--- config.mk ---
export PLATFORM = ihp-sg13g2
export DESIGN_NAME = fifo_downsizer
export DESIGN_NICKNAME = d
export VERILOG_FILES = /design/src/rtl/fifo_downsizer.sv
export SDC_FILE = /design/constraint.sdc
export NUM_CORES = 1
export LEC_CHECK = 0
export BUFFER_PORTS_ARGS = -buffer_cell sg13g2_buf_4
export CAP_MARGIN = 20
export CELL_PAD_IN_SITES_DETAIL_PLACEMENT = 1
export CELL_PAD_IN_SITES_GLOBAL_PLACEMENT = 1
export CORE_ASPECT_RATIO = 1.2
export CORE_MARGIN = 20
export CORE_UTILIZATION = 47
export DETAILED_ROUTE_END_ITERATION = 10
export PLACE_DENSITY = 0.82
export REMOVE_ABC_BUFFERS = 1
export SLEW_MARGIN = 5
export SYNTH_ARGS = -nofsm -noshare
export SYNTH_HDL_FRONTEND = slang
export SYNTH_SLANG_ARGS = --single-unit
--- constraint.sdc ---
create_clock -name clk -period 1.65 [get_ports clk]
set_clock_uncertainty 0.1 [all_clocks]
set_input_delay 0.4125 -clock clk [delete_from_list [all_inputs] [get_ports clk]]
set_output_delay 0.4125 -clock clk [all_outputs]
set_load 0.01 [all_outputs]
--- src/rtl/fifo_downsizer.sv ---
// Width downsizer between a first-word-fall-through FIFO and a ready/valid stream.
// Each FIFO word is sent LSB slice first; o_last marks the end of every BURST_WORDS-word burst.
module fifo_downsizer #(
  parameter int IN_WIDTH    = 512,
  parameter int OUT_WIDTH   = 64,
  parameter int BURST_WORDS = 4
) (
  input  logic                 clk,
  input  logic                 i_rst_n,
  input  logic                 i_fifo_empty,
  input  logic [IN_WIDTH-1:0]  i_fifo_data,
  output logic                 o_fifo_ren,
  output logic                 o_valid,
  input  logic                 i_ready,
  output logic [OUT_WIDTH-1:0] o_data,
  output logic                 o_last,
  output logic                 o_busy
);

  localparam int RATIO  = IN_WIDTH / OUT_WIDTH;
  localparam int CNT_W  = $clog2(RATIO);
  localparam int WCNT_W = (BURST_WORDS > 1) ? $clog2(BURST_WORDS) : 1;

  typedef enum logic {
    IDLE = 1'b0,
    SEND = 1'b1
  } state_t;

  state_t               state_r;
  logic [IN_WIDTH-1:0]  hold_r;
  logic [CNT_W-1:0]     beat_cnt_r;
  logic [WCNT_W-1:0]    word_cnt_r;

  logic accept_s;
  logic final_s;
  logic ren_s;
  logic last_beat_s;
  logic burst_end_s;

  assign accept_s    = (state_r == SEND) && i_ready;
  assign last_beat_s = (beat_cnt_r == CNT_W'(RATIO - 1));
  assign final_s     = accept_s && last_beat_s;
  assign burst_end_s = (word_cnt_r == WCNT_W'(BURST_WORDS - 1));
  // Reset gating keeps the pop strobe quiet while the FSM is forced to IDLE.
  assign ren_s       = i_rst_n && !i_fifo_empty && ((state_r == IDLE) || final_s);

  // Word hold register, beat counter and IDLE/SEND state; a pop reloads with no bubble.
  always_ff @(posedge clk or negedge i_rst_n) begin
    if (!i_rst_n) begin
      state_r    <= IDLE;
      hold_r     <= '0;
      beat_cnt_r <= '0;
    end else if (ren_s) begin
      state_r    <= SEND;
      hold_r     <= i_fifo_data;
      beat_cnt_r <= '0;
    end else if (accept_s) begin
      beat_cnt_r <= beat_cnt_r + CNT_W'(1);
      state_r    <= final_s ? IDLE : SEND;
    end
  end

  // Words-in-burst counter; survives idle gaps so only the burst length ends a burst.
  always_ff @(posedge clk or negedge i_rst_n) begin
    if (!i_rst_n) begin
      word_cnt_r <= '0;
    end else if (final_s) begin
      word_cnt_r <= burst_end_s ? '0 : word_cnt_r + WCNT_W'(1);
    end
  end

  assign o_fifo_ren = ren_s;
  assign o_valid    = (state_r == SEND);
  assign o_data     = hold_r[int'(beat_cnt_r) * OUT_WIDTH +: OUT_WIDTH];
  assign o_last     = (state_r == SEND) && last_beat_s && burst_end_s;
  assign o_busy     = (state_r == SEND) || (word_cnt_r != '0);

endmodule

Word-level counts from Yosys, hierarchy flattened
Index checks and enable logic that the tools add are counted.

storage, ports and cells
  register bits = 518
  latch bits = 0
  RAM bits = 0
  bits in read-only memories = 0
  input bits = 516
  output and inout port bits = 68
  word-level logic and storage cells = 27
  memories = 0

cells by class
  $add $sub $neg = 2
  multipliers = 0
  div/mod/pow operators = 0
  magnitude comparators = 0
  eq/ne operators = 2
  shift operators = 1
  muxes and demuxes = 6
  bitwise operators = 1
  reduce and logical (&&, ||, !) cells = 11

operators with widths
  operator               count
  $shiftx A512 B10 Y64   1
  $logic_and A1 B1 Y1    6
  $mux W3                2
  $reduce_bool A2 Y1     2
  $add A3 B1 Y3 const B  1
  $eq A3 B3 Y1 const B   1
  $mux W1                3
  $add A2 B1 Y2 const B  1
  $eq A2 B2 Y1 const B   1
  $logic_or A1 B1 Y1     2
  $mux W2                1
  $logic_not A1 Y1       1
  $not A1 Y1             1

Longest topological paths before layout
Gate-level depths: netlist of run 1.

  depth in word-level cells = 5
  gate-level depth with buffers = 8
  mapped depth without buffers = 3

Least setup slack after synthesis of run 1
No wires, ideal clock.

  path type = input -> output
  start = input port i_ready
  end = output port o_fifo_ren
  data arrival time = 1.013 ns
  required time = 1.137 ns
  path slack = 0.125 ns
  stages on the path = 6
  buffers on the path = 4
  cell sequence = buf_4 > nand4_1 > a21oi_2 > buf_8 > buf_16 > buf_8

between the ends
  word-level cells in the longest chain between the ends = 4

ends and longest elaborated chain
  element              RTL line  RTL
  from (decl)          14        input logic i_ready,
  $logic_and A1 B1 Y1  40        assign accept_s = (state_r == SEND) && i_ready;
  $logic_and A1 B1 Y1  42        assign final_s = accept_s && last_beat_s;
  $logic_or A1 B1 Y1   45        assign ren_s = i_rst_n && !i_fifo_empty && ((state_r == IDLE) || final_s);
  $logic_and A1 B1 Y1  45
  to (decl)            12        output logic o_fifo_ren,

Every way passes these cells.

Final worst setup path of run 1
  start = register beat_cnt_r[0]
  end = output port o_data[34]

between the ends
  word-level cells in the longest chain between the ends = 1

ends and longest elaborated chain
  element                 RTL line  RTL
  from (decl)             31        logic [CNT_W-1:0] beat_cnt_r;
  from (signal assigned)  58        beat_cnt_r <= beat_cnt_r + CNT_W'(1);
  $shiftx A512 B10 Y64    74        assign o_data = hold_r[int'(beat_cnt_r) * OUT_WIDTH +: OUT_WIDTH];
  to (decl)               15        output logic [OUT_WIDTH-1:0] o_data,

Every way passes these cells.

==> results of run 1 <==
==> cell families (layout without fill, tap and decap cells) <==
family | Yosys count | in the layout | share of synthesized area [%]
buffers and inverters | 102 | 980 | 5.41
and+or+nand+nor | 16 | 16 | 0.331
xor gates and xnor gates | 2 | 2 | 0.0670
muxes | 706 | 706 | 35.5
DFF | 518 | 518 | 58.6
AOI/OAI and AO/OA | 6 | 6 | 0.159
==> worst max-delay path: cells and delay by family, from the launching register on <==
kind / cells / cell delay, ns
DFF: 1 / 0.21
muxes: 2 / 0.40
buffers and inverters: 4 / 0.37
==> worst max path at each step <==
stage / startpoint / end / slack, ns / cells after the start
6_report: beat_cnt_r[0] / o_data[34] / -0.18 / 6
5_1_grt: beat_cnt_r[2] / o_data[12] / -0.29 / 6
4_1_cts: beat_cnt_r[0] / o_data[14] / -0.21 / 6
3_5_place_dp: i_ready / hold_r[46] / -0.13 / 8
3_3_place_gp: i_ready / hold_r[287] / -0.03 / 7
2_1_floorplan: beat_cnt_r[0] / hold_r[0] / -11.30 / 3
==> repair_timing <==
action | CTS | global route
setup endpoints to repair | 66 | 96
hold buffers | 0 | 0
pin swaps | 4 | 2
gates resized for setup | 86 | 50
setup buffers | 22 | 14
==> cells in the final DEF (no fill, tap or decap), types with 2 or more instances in the layout <==
master           instances
sg13g2_buf_4           598
sg13g2_mux2_1          573
sg13g2_dfrbpq_1        516
sg13g2_buf_16          134
sg13g2_mux4_1          128
sg13g2_buf_1           126
sg13g2_buf_8            83
sg13g2_buf_2            36
sg13g2_mux2_2            5
sg13g2_nand3_1           3
sg13g2_nand2b_1          2
sg13g2_nand2_1           2
sg13g2_inv_1             2
sg13g2_nor3_1            2
sg13g2_a21o_1            2
sg13g2_xor2_1            2
sg13g2_dfrbpq_2          2
==> flip-flops by register name, indices dropped and copies added (netlist names) <==
register,flops
o_valid,1
word_cnt_r,2
beat_cnt_r,3
hold_r,512
==> final cells by class <==
class,instances,area [sq um]
fill,4499,32100
sequential,518,25400
multi-input combinational,730,15600
timing repair buffer,880,13600
clock buffer,97,4400
inverter,2,10.9
clock inverter,1,7.26
==> power groups by stage <==
stage	clock network [W]	registers [W]	logic [W]
global placement	0	0.0274	0.0170
floorplan	0	0.0273	0.0129
finish	0.0125	0.0278	0.0193
CTS	0.0125	0.0277	0.0189
global route	0.0130	0.0282	0.0203
detailed placement	0	0.0277	0.0173
==> through the flow <==
step / setup TNS [ns] / total power, W / hold slack, ns / utilization (%) / cells
6_report: -7.33 / 0.0596 / 0.178 / 64.7 / 2228
5_1_grt: -15.26 / 0.0615 / 0.114 / 64.7 / 2228
4_1_cts: -11.49 / 0.0591 / 0.115 / 64.3 / 2215
3_5_place_dp: -3.15 / 0.0450 / 0.192 / 58.2 / 2095
3_3_place_gp: -0.728 / 0.0444 / 0.177 / 58.2 / 2093
2_1_floorplan: -6001.34 / 0.0402 / 0.164 / - / 1250
==> layer usage <==
layer / vias to the layer above / share of wire, %
Metal5: - / 0
Metal1: 7432 / -
Metal3: 121 / 47
Metal4: 0 / 0.86
Metal2: 7148 / 52
==> impl_table.tex, run 1 <==
\begin{tabular}{lr}
\hline
Metric & Value \\
\hline
\multicolumn{2}{l}{\textbf{Status}} \\
\quad Status & finished with violations \\
\quad Violations in the final reports & max-fanout violations, negative setup slack \\
\multicolumn{2}{l}{\textbf{Floorplanning}} \\
\quad Number of well taps & 0 \\
\quad Width of the die & $\sim$320 um \\
\quad I/O pin count & a little under 600 \\
\quad Initial cell density of the core & 47.6\% \\
\quad Cell Rows & slightly below 90 \\
\quad Total die area & 118,000 sq um \\
\quad Placeable core region & 91,100 sq um \\
\quad Die H & between 300 and 400 um \\
\multicolumn{2}{l}{\textbf{Power}} \\
\quad Leakage power & 2460 nW \\
\quad Fraction of power spent switching nets & about a fifth \\
\quad Part of the power in the clock network & 21.0\% \\
\quad Sequential cell fraction of total power & between 40\% and 50\% \\
\quad Total power divided by cell area & 1010 nW/um\^{}2 \\
\quad Highest ir drop seen on vdd & $\sim$20,000 uV \\
\quad Internal power of the cells & around 0.047 W \\
\quad Switching pwr & between 0.01 and 0.015 W \\
\quad Combinational cell fraction of total power & about a third \\
\multicolumn{2}{l}{\textbf{STA}} \\
\quad Time the final worst path needs with I/O delays and setup & around 1.8 ns \\
\quad Final cycle utilization of the critical path & 111\% \\
\quad Final WS setup & -0.176 ns \\
\quad Number of pins with negative max-slew slack in the final report & 0 \\
\quad Number of hold violations in the final report & 0 \\
\quad Max frequency & 0.548 GHz \\
\quad Pins over their fanout limit & 1 \\
\quad Actual slew at the worst max-slew pin & between 0.2 and 0.3 ns \\
\quad Relative slew slack & 89.6\% \\
\quad Final count of negative-setup-slack endpoints & 66 \\
\quad RSZ-0062 raised after global routing & yes \\
\multicolumn{2}{l}{\textbf{Hold path}} \\
\quad Hold path start & i\_fifo\_data[195] \\
\quad Endpoint of the worst hold path & hold\_r[195] \\
\quad Worst min path class & in2reg \\
\quad Worst Hold Path Cells & 2 \\
\multicolumn{2}{l}{\textbf{Synthesis}} \\
\quad Fraction of post-synthesis cell area in the top cell type by area & between 50 and 60\% \\
\quad Cell area after synthesis & 43,300 sq um \\
\quad Count of yosys warnings during synthesis & 1 \\
\quad Sequential fraction of the synthesis area & 58.6\% \\
\quad Post-Syn Area per Cell & 32.1 sq um \\
\quad Most area-consuming cells after synthesis & sg13g2\_dfrbpq\_1 59\%, sg13g2\_mux2\_1 24\%, sg13g2\_mux4\_1 11\% \\
\quad Synth unique cells & 25 \\
\quad Post-synthesis cell count & $\sim$1,400 \\
\quad Number of register bits inferred by synthesis & just over 500 \\
\quad Most frequent cell after synthesis & sg13g2\_mux2\_1 \\
\quad List of most frequent post-synthesis cells & 578 x sg13g2\_mux2\_1, 518 x sg13g2\_dfrbpq\_1, 128 x sg13g2\_mux4\_1, 35 x sg13g2\_buf\_8, 26 x sg13g2\_buf\_16 \\
\quad Most area-hungry cell type in the Yosys netlist & sg13g2\_dfrbpq\_1 \\
\quad Dominant synthesized flop cell & sg13g2\_dfrbpq\_1 \\
\multicolumn{2}{l}{\textbf{Run}} \\
\quad Max-Cap Viols & 0 \\
\multicolumn{2}{l}{\textbf{Critical path}} \\
\quad Worst reg2reg path depth & 10 \\
\quad Worst-case register-to-register setup slack & approximately 0.030 ns \\
\quad Endpoint of the worst register-to-register path & hold\_r[302] \\
\quad Worst Path Required & between 1 and 1.5 ns \\
\quad Sort of element at the start of the critical path & flip-flop \\
\quad Worst stage delay on the critical path & $\sim$0.23 ns \\
\quad Crit Path Max Fanout & 8 \\
\quad Cell with the largest stage delay on the worst path & sg13g2\_mux4\_1 \\
\quad Crit path cell chain & buf\_16 -> buf\_16 -> buf\_1 -> mux4\_1 -> mux2\_2 -> buf\_8 \\
\quad Arrival time of data at the critical path endpoint & around 1.3 ns \\
\quad Library cell appearing most often on the critical path & sg13g2\_buf\_16 \\
\quad Kind of end point of the critical path & output port \\
\quad Crit Path Class & reg2out \\
\quad Launch instance of the worst register-to-register path & beat\_cnt\_r[2] \\
\multicolumn{2}{l}{\textbf{Final layout}} \\
\quad Final Instance Area & $\sim$60,000 sq um \\
\quad Antenna cells & 0 \\
\quad Fraction of final layout cells sized beyond drive strength 1 & about two fifths \\
\quad Final nets & $\sim$2,700 \\
\quad Signed area change from the synthesized netlist to the final layout & 36.1\% \\
\multicolumn{2}{l}{\textbf{Placed design}} \\
\quad IO Port Bufs & $\sim$600 \\
\quad Sum of net half-perimeters after detailed placement & 83.1 mm \\
\quad Setup slack after placement & -0.130 ns \\
\quad Instance area at placement & between 50,000 and 60,000 sq um \\
\quad Final estimated routing congestion in global placement & between 0.6 and 0.7 \\
\multicolumn{2}{l}{\textbf{GRT}} \\
\quad Metal2 GRT Util & 28.1\% \\
\quad Most congested layer reported by global routing & Metal2 \\
\quad All-layer global routing usage & roughly an eighth \\
\quad Antenna violations before repair & 0 \\
\quad Wire length of the first global-routing pass & between 150 and 200 mm \\
\quad Maximum number of pins on one net before global-route repair & 17 \\
\quad Fraction of Metal4 tracks used by global routing & less than 1\% \\
\quad Overflow left after global routing & 0 \\
\quad Metal3 demand-to-capacity share in global routing & about a fifth \\
\quad Number of global-route vias before repair & around 17,000 \\
\multicolumn{2}{l}{\textbf{Clock network}} \\
\quad Htree depth & 4 \\
\quad Clock slew at the register clock pins of the worst setup and hold paths & $\sim$0.020 ns \\
\quad Clock tree from TritonCTS & done \\
\quad Longest Clk Path Bufs & 3 \\
\quad TritonCTS buffer count & 82 \\
\quad Clock root buffer master & sg13g2\_buf\_16 \\
\quad Number of clock sinks & 518 \\
\quad Clock latency reported for the late side of the worst-skew pair & roughly 0.32 ns \\
\multicolumn{2}{l}{\textbf{Drt}} \\
\quad Pre-Repair DR Iteration Count & 4 \\
\quad Number of DRC markers after the initial detailed-route iteration & about 600 \\
\quad Detail Route Metal3 WL & between 50 and 60 mm \\
\quad Metal4 Wirelength & about 930 um \\
\quad Metal2 Wirelength & $\sim$57 mm \\
\quad Average wire length per cell after detail routing & 48.6 um \\
\quad Count of vias placed by the detailed router & approximately 15,000 \\
\quad ANT nets after route & 0 \\
\quad Post-route DRC violation count & 0 \\
\quad Drt via density & between 6 and 7 \\
\quad Total length of routed wires & 108 mm \\
\hline
\end{tabular}
(Power assumes the default switching activity.)
==> run 2: changes to the inputs <==
--- a/config.mk
+++ b/config.mk
@@ -5,15 +5,16 @@
 export SDC_FILE = /design/constraint.sdc
 export NUM_CORES = 1
 export LEC_CHECK = 0
+export ABC_AREA = 1
 export BUFFER_PORTS_ARGS = -buffer_cell sg13g2_buf_4
 export CAP_MARGIN = 20
 export CELL_PAD_IN_SITES_DETAIL_PLACEMENT = 1
 export CELL_PAD_IN_SITES_GLOBAL_PLACEMENT = 1
 export CORE_ASPECT_RATIO = 1.2
 export CORE_MARGIN = 20
-export CORE_UTILIZATION = 47
+export CORE_UTILIZATION = 44
 export DETAILED_ROUTE_END_ITERATION = 10
-export PLACE_DENSITY = 0.82
+export PLACE_DENSITY = 0.83
 export REMOVE_ABC_BUFFERS = 1
 export SLEW_MARGIN = 5
 export SYNTH_ARGS = -nofsm -noshare
==> impl_table.tex, run 2 <==
\begin{tabular}{lr}
\hline
Metric & Value \\
\hline
\multicolumn{2}{l}{\textbf{Final layout}} \\
\quad Most frequent standard cell in the layout excluding fill and tap cells & sg13g2\_nand2\_1 \\
\quad Signed area change from the synthesized netlist to the final layout & 43.6\% \\
\quad Final Instance Area & 71,000 sq um (+20\%) \\
\quad Final nets & 4,916 (+80\%) \\
\quad Commonest cells after routing, fill and taps aside & 1,040 x sg13g2\_nand2\_1, 626 x sg13g2\_buf\_4, 568 x sg13g2\_nand3\_1 \\
\quad Top reg by flops & hold\_r \\
\quad Flip-flop count of the largest register, all copies and words added & 512 (unchanged) \\
\quad Top Registers & hold\_r: 512 flops, beat\_cnt\_r: 3 flops, word\_cnt\_r: 2 flops \\
\quad Filler Cell Count & 6,910 (+54\%) \\
\quad Antenna cells & 0 (unchanged) \\
\quad Fraction of final layout cells sized beyond drive strength 1 & 32.2\% (-6.4 points) \\
\quad Number of cells in the finished layout apart from fillers & 4,414 (+98\%) \\
\multicolumn{2}{l}{\textbf{Drt}} \\
\quad Detail Route Metal3 WL & 75.3 mm (+48\%) \\
\quad Metal4 Wirelength & 9.92 mm (+960\%) \\
\quad Drt via density & 6.55 (-0.67\%) \\
\quad Number of DRC markers after the initial detailed-route iteration & 2,087 (+260\%) \\
\quad ANT nets after route & 0 (unchanged) \\
\quad Count of vias placed by the detailed router & 28,900 (+97\%) \\
\quad Post-route DRC violation count & 0 (unchanged) \\
\quad Pre-Repair DR Iteration Count & 7 (+3) \\
\quad Metal2 Wirelength & 93.1 mm (+64\%) \\
\quad Average wire length per cell after detail routing & 40.4 um (-17\%) \\
\quad Total length of routed wires & 178 mm (+65\%) \\
\multicolumn{2}{l}{\textbf{Critical path}} \\
\quad Worst reg2reg path depth & 22 (+12) \\
\quad Arrival time of data at the critical path endpoint & 1.50 ns (+0.19 ns) \\
\quad Worst stage delay on the critical path & 0.20 ns (-0.03 ns) \\
\quad Cell with the largest stage delay on the worst path & sg13g2\_dfrbpq\_2 \\
\quad Sort of element at the start of the critical path & flip-flop \\
\quad Library cell appearing most often on the critical path & sg13g2\_buf\_16 \\
\quad Crit path cell chain & buf\_8 -> nand2\_2 -> buf\_2 -> buf\_16 -> buf\_16 -> buf\_16 -> o21ai\_1 -> nor3\_2 -> a21oi\_2 -> buf\_4 \\
\quad Crit Path Max Fanout & 7 (-1) \\
\quad Crit Path Class & reg2out \\
\quad Kind of end point of the critical path & output port \\
\quad Launch instance of the worst register-to-register path & beat\_cnt\_r[1] \\
\quad CP startpoint & beat\_cnt\_r[1] \\
\quad Worst Path Required & 1.14 ns (about the same) \\
\multicolumn{2}{l}{\textbf{Power}} \\
\quad Total power divided by cell area & 959 nW/um\^{}2 (-5.1\%) \\
\quad Internal power of the cells & 0.0471 W (+0.44\%) \\
\quad Fraction of power spent switching nets & 30.8\% (+9.6 points) \\
\quad Leakage power & 2710 nW (+9.9\%) \\
\quad Combinational cell fraction of total power & 41.0\% (+8.6 points) \\
\quad Part of the power in the clock network & 18.9\% (-2.1 points) \\
\quad Highest ir drop seen on vdd & 25,200 uV (+27\%) \\
\quad Switching pwr & 0.0210 W (+66\%) \\
\quad Sequential cell fraction of total power & 40.1\% (-6.5 points) \\
\multicolumn{2}{l}{\textbf{STA}} \\
\quad Max frequency & 0.496 GHz (-9.3\%) \\
\quad Number of hold violations in the final report & 0 (unchanged) \\
\quad Actual slew at the worst max-slew pin & 0.318 ns (+0.0569 ns) \\
\quad RSZ-0062 raised after global routing & yes \\
\quad Number of pins with negative max-slew slack in the final report & 0 (unchanged) \\
\quad Time the final worst path needs with I/O delays and setup & 2.01 ns (+0.188 ns) \\
\quad Final cycle utilization of the critical path & 122\% (+11 points) \\
\quad Final count of negative-setup-slack endpoints & 441 (+570\%) \\
\quad Tightest hold margin & 0.150 ns (-0.0278 ns) \\
\quad Final WS setup & -0.364 ns (-0.188 ns) \\
\quad Relative slew slack & 87.3\% (-2.3 points) \\
\quad Pins over their fanout limit & 1 (unchanged) \\
\multicolumn{2}{l}{\textbf{Synthesis}} \\
\quad Sequential fraction of the synthesis area & 51.3\% (-7.3 points) \\
\quad Synth unique cells & 22 (-12\%) \\
\quad Post-Syn Area per Cell & 15.2 sq um (-53\%) \\
\quad Most frequent cell after synthesis & sg13g2\_nand2\_1 \\
\quad Fraction of post-synthesis cell area in the top cell type by area & 51.3\% (-7.3 points) \\
\quad Most area-hungry cell type in the Yosys netlist & sg13g2\_dfrbpq\_1 \\
\quad Count of yosys warnings during synthesis & 1 (unchanged) \\
\quad Number of register bits inferred by synthesis & 518 (unchanged) \\
\quad Cell area after synthesis & 49,500 sq um (+14\%) \\
\quad Most area-consuming cells after synthesis & sg13g2\_dfrbpq\_1 51\%, sg13g2\_nand2\_1 16\%, sg13g2\_nand3\_1 10\% \\
\quad Dominant synthesized flop cell & sg13g2\_dfrbpq\_1 \\
\quad Post-synthesis cell count & 3,247 (+140\%) \\
\quad List of most frequent post-synthesis cells & 1,081 x sg13g2\_nand2\_1, 568 x sg13g2\_nand3\_1, 518 x sg13g2\_dfrbpq\_1, 203 x sg13g2\_nor2\_1, 132 x sg13g2\_a21oi\_1 \\
\multicolumn{2}{l}{\textbf{Floorplanning}} \\
\quad I/O pin count & 584 (unchanged) \\
\quad Initial cell density of the core & 44.6\% (-3.0 points) \\
\quad Placeable core region & 111,000 sq um (+22\%) \\
\quad Total die area & 141,000 sq um (+19\%) \\
\quad Width of the die & 346 um (+9.1\%) \\
\quad Die H & 407 um (+9.3\%) \\
\quad Cell Rows & 96 (+10\%) \\
\quad Number of well taps & 0 (unchanged) \\
\multicolumn{2}{l}{\textbf{Clock network}} \\
\quad Clock slew at the register clock pins of the worst setup and hold paths & 0.03 ns (about the same) \\
\quad Clock tree from TritonCTS & done \\
\quad Htree depth & 4 (unchanged) \\
\quad TritonCTS buffer count & 82 (unchanged) \\
\quad Clock root buffer master & sg13g2\_buf\_16 \\
\quad Longest Clk Path Bufs & 3 (unchanged) \\
\quad Clock latency reported for the late side of the worst-skew pair & 0.34 ns (+0.02 ns) \\
\quad Number of clock sinks & 518 (unchanged) \\
\multicolumn{2}{l}{\textbf{Hold path}} \\
\quad Worst Hold Path Cells & 3 (+1) \\
\quad Worst min path class & in2reg \\
\quad Hold path start & i\_fifo\_data[36] \\
\multicolumn{2}{l}{\textbf{GRT}} \\
\quad Overflow left after global routing & 0 (unchanged) \\
\quad Antenna violations before repair & 0 (unchanged) \\
\quad All-layer global routing usage & 14.8\% (+3.1 points) \\
\quad Maximum number of pins on one net before global-route repair & 17 (unchanged) \\
\quad Number of global-route vias before repair & 29,000 (+69\%) \\
\quad Wire length of the first global-routing pass & 240 mm (+56\%) \\
\multicolumn{2}{l}{\textbf{Status}} \\
\quad Status & finished with violations \\
\quad Violations in the final reports & max-fanout violations, negative setup slack \\
\multicolumn{2}{l}{\textbf{Placed design}} \\
\quad Setup slack after placement & -0.354 ns (-0.224 ns) \\
\quad IO Port Bufs & 583 (unchanged) \\
\quad Placed cell count & 4,242 (+100\%) \\
\quad Final estimated routing congestion in global placement & 0.615 (-5.8\%) \\
\quad Sum of net half-perimeters after detailed placement & 116 mm (+39\%) \\
\quad Instance area at placement & 61,300 sq um (+16\%) \\
\multicolumn{2}{l}{\textbf{Run}} \\
\quad Max-Cap Viols & 0 (unchanged) \\
\hline
\end{tabular}
==> run 2: cell count changes in the layout (fill, tap and decap cells not counted), moves of 122 or more <==
cell / previous run / this run
sg13g2_nand2_1: 2 / 1040
sg13g2_nor2_1: 1 / 126
sg13g2_mux2_1: 573 / 16
sg13g2_nand3_1: 3 / 568
sg13g2_mux4_1: 128 / 0
sg13g2_buf_8: 83 / 205
sg13g2_buf_1: 126 / 302
==> run 2: per-stage QoR <==
step / utilization [%] / total power [W] / setup TNS (ns)
after floorplan: - / 0.0359 / -
after global placement: 55.2 / 0.0457 / -14.46
after detailed placement: 55.3 / 0.0466 / -43.60
after CTS: 62.6 / 0.0638 / -68.14
after global routing: 64.0 / 0.0705 / -101.89
final: 64.0 / 0.0681 / -32.58
==> run 2: path summary, 6_finish.rpt <==
kind                            endpoint  slack (ns)
max                           o_data[45]       -0.36
min                           hold_r[36]        0.15
max reg2reg                beat_cnt_r[0]       -0.30
min reg2reg                   hold_r[22]        0.18
max in group asynchronous     hold_r[14]        0.26
min in group asynchronous    hold_r[127]        0.57
==> run 2: timing repair <==
item / 4_1_cts / 5_1_grt
pin swaps: 102 / 108
resized for setup: 461 / 216
setup endpoints to repair: 485 / 581
hold buffers: 0 / 0
setup buffers: 52 / 37
==> run 2: cell type report <==
| type | instances | area, sq um | area share (%) |
|---|---|---|---|
| timing repair buffer | 1327 | 20100 | 28.3 |
| inverter | 122 | 700 | 0.986 |
| sequential | 518 | 25400 | 35.7 |
| multi-input combinational | 2349 | 20400 | 28.8 |
| clock inverter | 1 | 7.26 | 0.0102 |
| clock buffer | 97 | 4400 | 6.19 |
==> run 2: power by group through the flow <==
stage | logic, W | clock network [W] | registers [W]
finish | 0.0279 | 0.0129 | 0.0273
global route | 0.0297 | 0.0132 | 0.0276
CTS | 0.0243 | 0.0126 | 0.0269
detailed placement | 0.0197 | 0 | 0.0268
global placement | 0.0190 | 0 | 0.0267
floorplan | 0.00874 | 0 | 0.0271
==> run 2: worst max-delay path: cells and delay by family, from the launching register on <==
kind	cells	cell delay, ns
flops	1	0.20
buf+inv	6	0.55
compound gates	2	0.25
simple gates	2	0.15
==> run 2: metal layers <==
metal   part of all wire [%]  GRT usage, %  up-vias
Metal5                 0.037             0        -
Metal4                   5.6         0.793       14
Metal3                    42          22.7     1291
Metal2                    52          37.5    14300
Metal1                     -             -    13300
==> run 2: logic make-up after synthesis <==
group / after synthesis / share of synthesized area, %
multiplexers: 16 / 0.587
flip-flops: 518 / 51.3
buffers and inverters: 380 / 9.63
AO/OA/AOI/OAI: 256 / 4.81
AND/OR/NAND/NOR: 2074 / 33.6
XOR/XNOR: 3 / 0.0881
==> run 3: changes to the inputs <==
--- a/config.mk
+++ b/config.mk
@@ -15,7 +15,6 @@
 export CORE_UTILIZATION = 44
 export DETAILED_ROUTE_END_ITERATION = 10
 export PLACE_DENSITY = 0.83
-export REMOVE_ABC_BUFFERS = 1
 export SLEW_MARGIN = 5
 export SYNTH_ARGS = -nofsm -noshare
 export SYNTH_HDL_FRONTEND = slang
==> impl_table.tex, run 3 (synthesis results as in run 2) <==
\begin{tabular}{lr}
\hline
Metric & Value \\
\hline
\multicolumn{2}{l}{\textbf{Status}} \\
\quad Status & finished with violations \\
\quad Violations in the final reports & max-fanout violations, negative setup slack \\
\multicolumn{2}{l}{\textbf{Final layout}} \\
\quad Antenna cells & 0 (unchanged) \\
\quad Flip-flop count of the largest register, all copies and words added & 512 (unchanged) \\
\quad Final nets & 4,850 (-1.3\%) \\
\quad Final core area utilization & 61.3\% (-2.7 points) \\
\quad Fraction of final layout cells sized beyond drive strength 1 & 30.0\% (-2.2 points) \\
\quad Number of cells in the finished layout apart from fillers & 4,348 (-1.5\%) \\
\quad Top Registers & hold\_r: 512 flops, beat\_cnt\_r: 3 flops, word\_cnt\_r: 2 flops \\
\quad Top reg by flops & hold\_r \\
\quad Commonest cells after routing, fill and taps aside & 1,076 x sg13g2\_nand2\_1, 638 x sg13g2\_buf\_4, 568 x sg13g2\_nand3\_1 \\
\quad Filler Cell Count & 7,162 (+3.6\%) \\
\quad Signed area change from the synthesized netlist to the final layout & 37.5\% \\
\quad Most frequent standard cell in the layout excluding fill and tap cells & sg13g2\_nand2\_1 \\
\multicolumn{2}{l}{\textbf{STA}} \\
\quad Pins over their fanout limit & 1 (unchanged) \\
\quad Actual slew at the worst max-slew pin & 0.383 ns (+0.0651 ns) \\
\quad Final WS setup & -0.449 ns (-0.0844 ns) \\
\quad Relative slew slack & 84.7\% (-2.6 points) \\
\quad RSZ-0062 raised after global routing & yes \\
\quad Tightest hold margin & 0.145 ns (-0.00525 ns) \\
\quad Time the final worst path needs with I/O delays and setup & 2.10 ns (+0.0844 ns) \\
\quad Final cycle utilization of the critical path & 127\% (+5.1 points) \\
\quad Final count of negative-setup-slack endpoints & 578 (+31\%) \\
\quad Number of hold violations in the final report & 0 (unchanged) \\
\quad Max frequency & 0.476 GHz (-4.0\%) \\
\quad Number of pins with negative max-slew slack in the final report & 0 (unchanged) \\
\multicolumn{2}{l}{\textbf{GRT}} \\
\quad Overflow left after global routing & 0 (unchanged) \\
\quad Wire length of the first global-routing pass & 245 mm (+2.2\%) \\
\quad Fraction of Metal4 tracks used by global routing & 0.195\% (-0.60 points) \\
\quad All-layer global routing usage & 15.6\% (+0.74 points) \\
\quad Antenna violations before repair & 0 (unchanged) \\
\quad Maximum number of pins on one net before global-route repair & 17 (unchanged) \\
\quad Metal2 GRT Util & 35.4\% (-2.0 points) \\
\quad Most congested layer reported by global routing & Metal2 \\
\quad Metal3 demand-to-capacity share in global routing & 27.4\% (+4.7 points) \\
\quad Number of global-route vias before repair & 28,800 (-0.95\%) \\
\multicolumn{2}{l}{\textbf{Placed design}} \\
\quad IO Port Bufs & 583 (unchanged) \\
\quad Placed cell count & 4,232 (-0.24\%) \\
\quad Setup slack after placement & -0.317 ns (+0.0372 ns) \\
\quad Sum of net half-perimeters after detailed placement & 134 mm (+16\%) \\
\quad Final estimated routing congestion in global placement & 0.626 (+1.7\%) \\
\multicolumn{2}{l}{\textbf{Floorplanning}} \\
\quad Total die area & 141,000 sq um (unchanged) \\
\quad I/O pin count & 584 (unchanged) \\
\quad Initial cell density of the core & 44.6\% (unchanged) \\
\quad Cell Rows & 96 (unchanged) \\
\quad Width of the die & 346 um (unchanged) \\
\quad Placeable core region & 111,000 sq um (unchanged) \\
\quad Number of well taps & 0 (unchanged) \\
\quad Die H & 407 um (unchanged) \\
\multicolumn{2}{l}{\textbf{Drt}} \\
\quad Metal4 Wirelength & 6.60 mm (-33\%) \\
\quad Drt via density & 6.33 (-3.4\%) \\
\quad Total length of routed wires & 177 mm (-0.69\%) \\
\quad Metal2 Wirelength & 83.9 mm (-9.9\%) \\
\quad Pre-Repair DR Iteration Count & 5 (-2) \\
\quad Post-route DRC violation count & 0 (unchanged) \\
\quad Count of vias placed by the detailed router & 27,500 (-4.8\%) \\
\quad Average wire length per cell after detail routing & 40.8 um (+0.82\%) \\
\quad Detail Route Metal3 WL & 86.4 mm (+15\%) \\
\quad ANT nets after route & 0 (unchanged) \\
\quad Number of DRC markers after the initial detailed-route iteration & 1,831 (-12\%) \\
\multicolumn{2}{l}{\textbf{Power}} \\
\quad Total power divided by cell area & 967 nW/um\^{}2 (+0.80\%) \\
\quad Leakage power & 2810 nW (+3.8\%) \\
\quad Pwr Total & 0.0658 W (-3.5\%) \\
\quad Highest ir drop seen on vdd & 38,600 uV (+53\%) \\
\multicolumn{2}{l}{\textbf{Critical path}} \\
\quad Crit Path Max Fanout & 8 (+1) \\
\quad Number of cells on the critical path & 10 (unchanged) \\
\quad Worst Path Required & 1.14 ns (about the same) \\
\quad Arrival time of data at the critical path endpoint & 1.59 ns (+0.09 ns) \\
\quad Library cell appearing most often on the critical path & sg13g2\_buf\_8 \\
\quad Cell with the largest stage delay on the worst path & sg13g2\_nand3\_1 \\
\quad Cell family with most CP delay & simple AND/OR/NAND/NOR gates \\
\quad Crit path cell chain & inv\_1 -> nor2\_2 -> buf\_8 -> buf\_8 -> buf\_1 -> nand2\_1 -> nand3\_1 -> a21oi\_2 -> nor2\_2 -> buf\_8 \\
\quad Kind of end point of the critical path & output port \\
\quad Sort of element at the start of the critical path & flip-flop \\
\quad Worst stage delay on the critical path & 0.31 ns (+0.11 ns) \\
\quad Worst reg2reg path depth & 13 (-41\%) \\
\quad Crit Path Class & reg2out \\
\quad Total buffers and inverters traversed by the critical path & 5 (-1) \\
\multicolumn{2}{l}{\textbf{Clock network}} \\
\quad TritonCTS buffer count & 82 (unchanged) \\
\quad Clock slew at the register clock pins of the worst setup and hold paths & 0.03 ns (about the same) \\
\quad Clock root buffer master & sg13g2\_buf\_16 \\
\quad Clock latency reported for the late side of the worst-skew pair & 0.33 ns (about the same) \\
\quad Number of clock sinks & 518 (unchanged) \\
\quad Clock tree from TritonCTS & done \\
\quad Longest Clk Path Bufs & 3 (unchanged) \\
\quad Htree depth & 4 (unchanged) \\
\multicolumn{2}{l}{\textbf{Hold path}} \\
\quad Worst Hold Path Cells & 3 (unchanged) \\
\quad Worst min path class & in2reg \\
\multicolumn{2}{l}{\textbf{Synthesis}} \\
\quad Synthesized Nets & 3,763 \\
\multicolumn{2}{l}{\textbf{Run}} \\
\quad Max-Cap Viols & 0 (unchanged) \\
\hline
\end{tabular}
==> run 3: cell count changes in the layout (fill, tap and decap cells not counted), sizes merged <==
cell,delta
buf,-66
==> run 3: timing repair <==
action | 4_1_cts | 5_1_grt
hold buffers | 0 | 0
setup endpoints to repair | 572 | 580
resized for setup | 190 | 151
pin swaps | 51 | 66
setup buffers | 13 | 12
==> run 3: worst paths after layout <==
check,to,slack [ns],from
setup / recovery,o_data[58],-0.45,beat_cnt_r[1]
hold / removal,hold_r[5],0.15,i_fifo_data[5]
setup reg to reg,hold_r[345],-0.31,beat_cnt_r[1]
hold reg to reg,hold_r[510],0.19,hold_r[510]
max in group asynchronous,hold_r[362],0.22,i_rst_n
min in group asynchronous,hold_r[148],0.43,i_rst_n
==> run 3: stage by stage <==
stage / setup TNS [ns] / cell area (sq um)
floorplan: 0 / 49500
global placement: -20.82 / 61400
detailed placement: -54.87 / 61400
CTS: -70.66 / 67100
global route: -134.59 / 68000
finish: -88.59 / 68000
==> run 3: final cells by class <==
class / count / area (sq um) / share of cell area (%)
Clock buffer: 97 / 4400 / 6.47
Multi-Input combinational cell: 2349 / 20100 / 29.6
Inverter: 122 / 684 / 1.01
Clock inverter: 1 / 7.26 / 0.0107
Timing Repair Buffer: 1261 / 17400 / 25.6
Sequential cell: 518 / 25400 / 37.3
==> run 3: worst min-delay path, delay by kind of cell <==
kind | cells | cell delay (ns)
buffers and inverters | 1 | 0.06
and+or+nand+nor | 2 | 0.08
==> run 3: layer usage <==
| metal | share of wire (%) | vias to the layer above |
|---|---|---|
| Metal5 | 0.17 | - |
| Metal4 | 3.7 | 14 |
| Metal3 | 49 | 886 |
| Metal2 | 47 | 13500 |
| Metal1 | - | 13200 |
==> run 3: where the power goes <==
part	total [W]	switching (W)	internal (W)
clock network	0.0128	0.00424	0.00853
logic	0.0258	0.0138	0.0119
registers	0.0272	0.00246	0.0248
total	0.0658	0.0205	0.0452
